--- config.mk ---
export PLATFORM = ihp-sg13g2
export DESIGN_NAME = br_pred_track_queue
export DESIGN_NICKNAME = d
export VERILOG_FILES = /design/src/rtl/br_pred_track_queue.sv
export SDC_FILE = /design/constraint.sdc
export NUM_CORES = 1
export LEC_CHECK = 0
export ABC_AREA = 1
export BUFFER_PORTS_ARGS = -buffer_cell sg13g2_buf_4
export CORE_MARGIN = 24
export CORE_UTILIZATION = 40
export DETAILED_ROUTE_END_ITERATION = 7
export GPL_ROUTABILITY_DRIVEN = 0
export RECOVER_POWER = 50
export SLEW_MARGIN = 20
export SYNTH_ARGS = -nofsm -noshare
export SYNTH_HDL_FRONTEND = slang
export SYNTH_SLANG_ARGS = --single-unit
--- constraint.sdc ---
create_clock -name clk -period 4.97 [get_ports clk]
set_input_delay 0.994 -clock clk [delete_from_list [all_inputs] [get_ports clk]]
set_output_delay 0.994 -clock clk [all_outputs]
set_load 0.01 [all_outputs]
--- src/rtl/br_pred_track_queue.sv ---
// In-order tracking queue for in-flight branch predictions: captured at IF, checked at WB.
// A mispredicting resolve raises a registered one-cycle redirect/flush and empties the queue.
module br_pred_track_queue #(
    parameter int unsigned DEPTH = 4,
    parameter int unsigned PTR_W = 2
) (
    input  logic             clk,
    input  logic             reset_n,
    input  logic             push,
    input  logic [15:0]      push_pc,
    input  logic             push_pred_taken,
    input  logic [15:0]      push_pred_target,
    output logic             full,
    output logic             empty,
    output logic [PTR_W:0]   count,
    input  logic             pop,
    input  logic             actual_taken,
    input  logic [15:0]      actual_target,
    output logic             redirect_valid,
    output logic [15:0]      redirect_pc,
    output logic             flush,
    output logic             overflow_err,
    output logic             underflow_err,
    output logic [15:0]      branch_cnt,
    output logic [15:0]      mispred_cnt
);

    localparam logic [PTR_W:0] FULL_CNT = (PTR_W + 1)'(DEPTH);

    logic [15:0]      pc_mem     [DEPTH];
    logic             taken_mem  [DEPTH];
    logic [15:0]      target_mem [DEPTH];

    logic [PTR_W-1:0] head_q, head_d;
    logic [PTR_W-1:0] tail_q, tail_d;
    logic [PTR_W:0]   count_q, count_d;
    logic             redirect_valid_q, redirect_valid_d;
    logic [15:0]      redirect_pc_q, redirect_pc_d;
    logic             overflow_q, overflow_d;
    logic             underflow_q, underflow_d;
    logic [15:0]      branch_cnt_q, branch_cnt_d;
    logic [15:0]      mispred_cnt_q, mispred_cnt_d;

    logic             pop_valid;
    logic             push_ok;
    logic             mispredict;
    logic [15:0]      head_pc;
    logic             head_taken;
    logic [15:0]      head_target;

    always_comb begin
        head_pc     = pc_mem[head_q];
        head_taken  = taken_mem[head_q];
        head_target = target_mem[head_q];

        pop_valid  = pop && (count_q != '0);
        mispredict = pop_valid && ((actual_taken != head_taken) ||
                                   (actual_taken && (actual_target != head_target)));
        // A push alongside a mispredicting pop is on the wrong path and is dropped.
        push_ok    = push && !mispredict && ((count_q != FULL_CNT) || pop_valid);

        head_d           = head_q;
        tail_d           = tail_q;
        count_d          = count_q;
        redirect_valid_d = mispredict;
        redirect_pc_d    = redirect_pc_q;
        overflow_d       = overflow_q | (push && (count_q == FULL_CNT) && !pop);
        underflow_d      = underflow_q | (pop && (count_q == '0));
        branch_cnt_d     = branch_cnt_q;
        mispred_cnt_d    = mispred_cnt_q;

        if (pop_valid && (branch_cnt_q != 16'hFFFF)) begin
            branch_cnt_d = branch_cnt_q + 16'd1;
        end

        if (mispredict) begin
            head_d        = '0;
            tail_d        = '0;
            count_d       = '0;
            redirect_pc_d = actual_taken ? actual_target : (head_pc + 16'd2);
            if (mispred_cnt_q != 16'hFFFF) begin
                mispred_cnt_d = mispred_cnt_q + 16'd1;
            end
        end else begin
            if (pop_valid) begin
                head_d = head_q + PTR_W'(1);
            end
            if (push_ok) begin
                tail_d = tail_q + PTR_W'(1);
            end
            case ({push_ok, pop_valid})
                2'b10:   count_d = count_q + (PTR_W + 1)'(1);
                2'b01:   count_d = count_q - (PTR_W + 1)'(1);
                default: count_d = count_q;
            endcase
        end
    end

    always_ff @(posedge clk or negedge reset_n) begin
        if (!reset_n) begin
            head_q           <= '0;
            tail_q           <= '0;
            count_q          <= '0;
            redirect_valid_q <= 1'b0;
            redirect_pc_q    <= '0;
            overflow_q       <= 1'b0;
            underflow_q      <= 1'b0;
            branch_cnt_q     <= '0;
            mispred_cnt_q    <= '0;
        end else begin
            head_q           <= head_d;
            tail_q           <= tail_d;
            count_q          <= count_d;
            redirect_valid_q <= redirect_valid_d;
            redirect_pc_q    <= redirect_pc_d;
            overflow_q       <= overflow_d;
            underflow_q      <= underflow_d;
            branch_cnt_q     <= branch_cnt_d;
            mispred_cnt_q    <= mispred_cnt_d;
        end
    end

    // Entry payload is not reset; validity is tracked by head/tail/count alone.
    always_ff @(posedge clk) begin
        if (push_ok) begin
            pc_mem[tail_q]     <= push_pc;
            taken_mem[tail_q]  <= push_pred_taken;
            target_mem[tail_q] <= push_pred_target;
        end
    end

    assign full           = (count_q == FULL_CNT);
    assign empty          = (count_q == '0);
    assign count          = count_q;
    assign redirect_valid = redirect_valid_q;
    assign flush          = redirect_valid_q;
    assign redirect_pc    = redirect_pc_q;
    assign overflow_err   = overflow_q;
    assign underflow_err  = underflow_q;
    assign branch_cnt     = branch_cnt_q;
    assign mispred_cnt    = mispred_cnt_q;

endmodule

# Word-level counts from Yosys, hierarchy flattened
# Memory sizes are Yosys's and may differ from the RTL's.
# Cells that the tools add are included.
# Widths: inputs -> output; s select.
[word_totals] reg_bits=58 mem_count=3 output_inout_bits=57 ram_bits=132 in_bits=54 elab_cells=57
[mem_list] name="pc_mem" depth=4 width=16 read_ports=1 rd_clocked_by_memory_dff=0 write_ports=1 line_no="30" text="logic [15:0] pc_mem [DEPTH];"
[mem_list] name="target_mem" depth=4 width=16 read_ports=1 rd_clocked_by_memory_dff=0 write_ports=1 line_no="32" text="logic [15:0] target_mem [DEPTH];"
[mem_list] name="taken_mem" depth=4 width=1 read_ports=1 rd_clocked_by_memory_dff=0 write_ports=1 line_no="31" text="logic taken_mem [DEPTH];"
[classes] n_addsub=7 muxes=9 reduce_logical=19 eq_ne=8 bitwise=2
[ops] cell="$add 16x1->16 const B" n=2
[ops] cell="$ne 16x16->1 const B" n=2
[ops] cell="$add 16x2->16 const B" n=1
[ops] cell="$mux 16" n=1
[ops] cell="$ne 16x16->1" n=1
[ops] cell="$logic_and 1x1->1" n=9
[ops] cell="$mux 2" n=4
[ops] cell="$pmux 3 s2" n=1
[ops] cell="$reduce_bool 3->1" n=2
[ops] cell="$add 2x1->2 const B" n=2
[ops] cell="$reduce_bool 2->1" n=2
[ops] cell="$add 3x1->3 const B" n=1
[ops] cell="$eq 3x3->1 const B" n=1
[ops] cell="$logic_not 3->1" n=1
[ops] cell="$mux 3" n=1
[ops] cell="$ne 3x3->1 const B" n=1
[ops] cell="$sub 3x1->3 const B" n=1
[ops] cell="$eq 2x1->1 const B" n=1
[ops] cell="$eq 2x2->1 const B" n=1
[ops] cell="$logic_not 1->1" n=2
[ops] cell="$logic_or 1x1->1" n=2
[ops] cell="$mux 1" n=2
[ops] cell="$or 1x1->1" n=2
[ops] cell="$reduce_and 2->1" n=1
[ops] cell="$ne 1x1->1" n=1

# Longest topological paths before layout
# An unclocked memory read counts as a cell.
[logic_depth] depth_word=11 depth_mapped=20 mapped_depth_nobuf=19

# Worst setup path before layout
# Ideal clock, no wire load.
[synth_timing] path_kind="input port to flip-flop" startpoint="input port actual_taken" endpoint="memory pc_mem[1][10]" n_path_buf=4 stages=16 required_ps=4842 setup_slack_ps=2567 setup_ps=128 arrival_ps=2275 path_cell_list="buf_1 > inv_1 > nor2_1 > nand2_1 > nor2_1 > nand2_1 > nor2_1 > nand3_1 > nand2_1 > nand2_1 > nor2b_2 > nand3_1 > buf_1 > buf_2 > buf_2 > o21ai_1"
[synth_via] elab_chain_cells=8 elab_cells_between_ends=9 cone_classes="eq/ne: 1; mux: 2; reduce/logical: 6"
[synth_lines] element="start: declaration" line_no="17" text="input logic actual_taken,"
[synth_lines] element="$ne 1x1->1 / $logic_and 1x1->1 (equally long branches)" line_no="57, 58"
[synth_lines] element="$logic_or 1x1->1 *" line_no="57" text="mispredict = pop_valid && ((actual_taken != head_taken) ||"
[synth_lines] element="$logic_and 1x1->1 *" line_no="57"
[synth_lines] element="$logic_not 1->1 *" line_no="60" text="push_ok = push && !mispredict && ((count_q != FULL_CNT) || pop_valid);"
[synth_lines] element="$logic_and 1x1->1 * (2 in series)" line_no="60"
[synth_lines] element="$mux 1 *" line_no="125" text="if (push_ok) begin"
[synth_lines] element="$mux 1 (implied by the code) *" line_no="126" text="pc_mem[tail_q] <= push_pc;"
[synth_lines] element="end: declaration" line_no="30"
# Every way passes the cells marked *; elsewhere a longest branch is shown, timed or not.

# Worst setup path in the final report
[layout_timing] startpoint="register head_q[0]" endpoint="memory target_mem[3][14]"
[layout_via] elab_chain_cells=10 elab_cells_between_ends=12 cone_classes="eq/ne: 2; mux: 2; reduce/logical: 6; memory: 2"
[layout_lines] element="start: declaration" line_no="34" text="logic [PTR_W-1:0] head_q, head_d;"
[layout_lines] element="start signal: assignment" line_no="101" text="head_q <= '0;"
[layout_lines] element="start signal: assignment" line_no="111" text="head_q <= head_d;"
[layout_lines] element="$mem_v2 4x16"
[layout_lines] element="$ne 16x16->1" line_no="58" text="(actual_taken && (actual_target != head_target)));"
[layout_lines] element="$logic_and 1x1->1" line_no="58"
[layout_lines] element="$logic_or 1x1->1 *" line_no="57"
[layout_lines] element="$logic_and 1x1->1 *" line_no="57"
[layout_lines] element="$logic_not 1->1 *" line_no="60"
[layout_lines] element="$logic_and 1x1->1 * (2 in series)" line_no="60"
[layout_lines] element="$mux 1 *" line_no="125"
[layout_lines] element="$mux 1 (implied by the code) *" line_no="128" text="target_mem[tail_q] <= push_pred_target;"
[layout_lines] element="end: declaration" line_no="32"
# Marked as above.

==> impl_metrics.env <==
export IMPL_initial_core_util_pct=40.6
export IMPL_numClockSinks=190
export IMPL_critPathCaptureType="register"
export IMPL_crit_type="reg -> reg"
export IMPL_combPwrFrac_pct=25.2
export IMPL_netlist_area_mm2=0.0172
export IMPL_power_frac_clock_pct=23.1
export IMPL_fin_skew_ns=0.00778
export IMPL_dp_slack_ns=1.69
export IMPL_syn2layout_area_growth_pct=20.5
export IMPL_postCtsHoldBufs=0
export IMPL_wl_mm=34.2
export IMPL_ys_types=35
export IMPL_slew_violations=0
export IMPL_cp_top_family="buffers and inverters"
export IMPL_busiest_layer="Metal2"
export IMPL_multi_input_comb_area_mm2=0.00629
export IMPL_use_metal3_pct=11.4
export IMPL_setup_viol=0
export IMPL_cts_made_buffers=49
export IMPL_max_freq_ghz=0.276
export IMPL_p_seq_share_pct=51.6
export IMPL_cts_tree="built"
export IMPL_fp_row_count=54
export IMPL_final_common_cell="nand2_1"
export IMPL_clk_path_buf_depth=3
export IMPL_switching_share_pct=27.0
export IMPL_outcome="complete, but fails checks"
export IMPL_utilization_pct=48.9
export IMPL_clk_latency_ns=0.37
export IMPL_fin_crit_sh_pct=72.8
export IMPL_syn_inst=1088
export IMPL_grtUsagemetal4_pct=0.186
export IMPL_power_internal_mw=4.50
export IMPL_grt_max_degree=17
export IMPL_p_total_mw=6.17
export IMPL_die_w_um=255
export IMPL_first_iter_violations=413
export IMPL_slowest_stage="nor3_1"
export IMPL_pin_count=111
export IMPL_clock_tree_root_cell="buf_8"
export IMPL_timing_slew_headroom_pct=80.6
export IMPL_final_cell_mix="251 x nand2_1, 190 x dfrbpq_1, 144 x o21ai_1, 132 x tiehi, 127 x buf_1"
export IMPL_postCtsSetupRepairBufs=0
export IMPL_violations="fanout limit"
export IMPL_worst_ep_required_time_ns=5.21
export IMPL_grt_usage_pct=7.01
export IMPL_fin_crit_ns=3.62
export IMPL_min_path_type="reg -> reg"
export IMPL_fillers=2487
export IMPL_power_density_mw_per_mm2=299
export IMPL_dp_hpwl_mm=27.2
export IMPL_clk_pin_slew_ns=0.03
export IMPL_drcViolationCount=0
export IMPL_cpPeakStageDelay_ns=0.40
export IMPL_synth_top_flop_cell="dfrbpq_1"
export IMPL_nets=1458
export IMPL_drv_fanout=1
export IMPL_crit_chain="buf_1 -> buf_1 -> buf_1 -> a21oi_1 -> o21ai_1 -> nand2_1 -> xor2_1 -> nand2_1 -> nor2_1 -> nand3_1 -> nand2_1 -> nand2_1 -> nor2b_1 -> inv_1 -> nor3_1 -> buf_1 -> buf_1 -> buf_1 -> buf_1 -> nor2_1 -> a21oi_1"
export IMPL_tns_ns=0
export IMPL_grt_pass1_vias=7943
export IMPL_cp_arrival_ns=3.86
export IMPL_die_area_mm2=0.0651
export IMPL_drv_cap=0
export IMPL_synth_seq_cells=190
export IMPL_critPathMaxFanout=8
export IMPL_area_sequential_mm2=0.00931
export IMPL_grt_pass1_wl_mm=52.9
export IMPL_drive_above_1_share_pct=8.69
export IMPL_layout_setup_ws_ns=1.35
export IMPL_viasPerCell=5.52
export IMPL_core_mm2=0.0422
export IMPL_path_common_cell="buf_1"
export IMPL_well_tap_count=0
export IMPL_ir_worst_vdd_mv=11.7
export IMPL_cts_resized=0
export IMPL_rsz0062_at_grt="no"
export IMPL_metal2_usage_pct=17.1
export IMPL_dr_pass1_iters=4
export IMPL_synth_area_per_cell_um2=15.8
export IMPL_htreeDepth=5
export IMPL_p_leak_nw=1460
export IMPL_port_buffers=110
export IMPL_ant_nets=0
export IMPL_synth_yosys_warnings=1
export IMPL_critPathBufInv=8
export IMPL_start_kind="register"
export IMPL_report_final_hold_viol_count=0
export IMPL_yosysSeqAreaShare_pct=54.3
export IMPL_worstMarginPinSlew_ns=0.488
export IMPL_dieHeight_um=255
export IMPL_wl_per_cell_um=24.3
export IMPL_antenna_found_initial=0
export IMPL_p_switching_mw=1.67
export IMPL_via_count=7748
export IMPL_num_antenna_cells=0
export IMPL_overflow=0
-- state kept, by name (all words and copies together), names as in the netlist --
register       cells
pc_mem            64
target_mem        64
flush              1
taken_mem          4
redirect_pc       16
count              3
mispred_cnt       16
underflow_err      1
overflow_err       1
branch_cnt        16
tail_q             2
head_q             2
-- power groups by stage --
stage / combinational, mW / sequential [mW] / clock, mW
4_1_cts: 1.64 / 3.20 / 1.45
5_1_grt: 1.78 / 3.23 / 1.51
3_3_place_gp: 1.60 / 3.20 / 0
2_1_floorplan: 1.19 / 3.15 / 0
3_5_place_dp: 1.63 / 3.21 / 0
6_report: 1.56 / 3.18 / 1.43
-- cells in the mapped netlist, types with 7 or more instances --
| library cell | count | area share [%] |
|---|---|---|
| buf_2 | 20 | 1.1 |
| xnor2_1 | 31 | 2.6 |
| nand3_1 | 51 | 2.7 |
| buf_4 | 10 | 0.85 |
| buf_1 | 21 | 0.89 |
| a22oi_1 | 11 | 0.70 |
| nand2_1 | 249 | 11 |
| nand2_2 | 10 | 0.63 |
| dfrbpq_1 | 190 | 54 |
| xor2_1 | 7 | 0.59 |
| o21ai_1 | 144 | 7.6 |
| inv_1 | 108 | 3.4 |
| nor2_1 | 74 | 3.1 |
| nand2b_1 | 8 | 0.42 |
| a21oi_1 | 91 | 4.8 |
-- area by class of cell --
class                           count  share of cell area (%)
Clock buffer                       49                    7.28
Clock inverter                      2                  0.0527
Inverter                          113                    3.21
Multi-Input combinational cell    722                    30.5
Sequential cell                   190                    45.1
Tie cell                          132                    4.64
Timing Repair Buffer              196                    9.31
-- per-layer routing --
metal   vias to the layer above  wire length [um]
Metal5                        -                45
Metal4                        9               923
Metal3                      125             15100
Metal2                     3475             18000
Metal1                     4139                 -
-- metrics by stage --
stage               area, um2  std cells  hold slack, ns
finish                  20700       1404           0.277
global placement        19500       1353           0.276
CTS                     21000       1404           0.288
global route            20700       1404           0.289
floorplan               18100       1219           0.268
detailed placement      19500       1353           0.279
-- cell families (layout without fill, tap and decap cells) --
group,Yosys count,after routing,synth area share (%)
buffers and inverters,175,360,8.82
xor gates and xnor gates,38,38,3.22
other,1,132,0.0423
DFF,190,190,54.3
and+or+nand+nor,430,430,19.9
muxes,2,2,0.212
AOI/OAI and AO/OA,252,252,13.6
-- final timing paths --
kind                         startpoint                 to  slack [ns]  depth (start not counted)
setup / recovery              head_q[0]  target_mem[3][14]        1.35                         21
hold / removal             overflow_err       overflow_err        0.28                          1
setup reg to reg              head_q[0]  target_mem[3][14]        1.35                         21
hold reg to reg            overflow_err       overflow_err        0.28                          1
max in group asynchronous       reset_n    mispred_cnt[14]        3.29                          4
min in group asynchronous       reset_n     branch_cnt[10]        0.93                          1
Power figures use the tool's default switching activity.
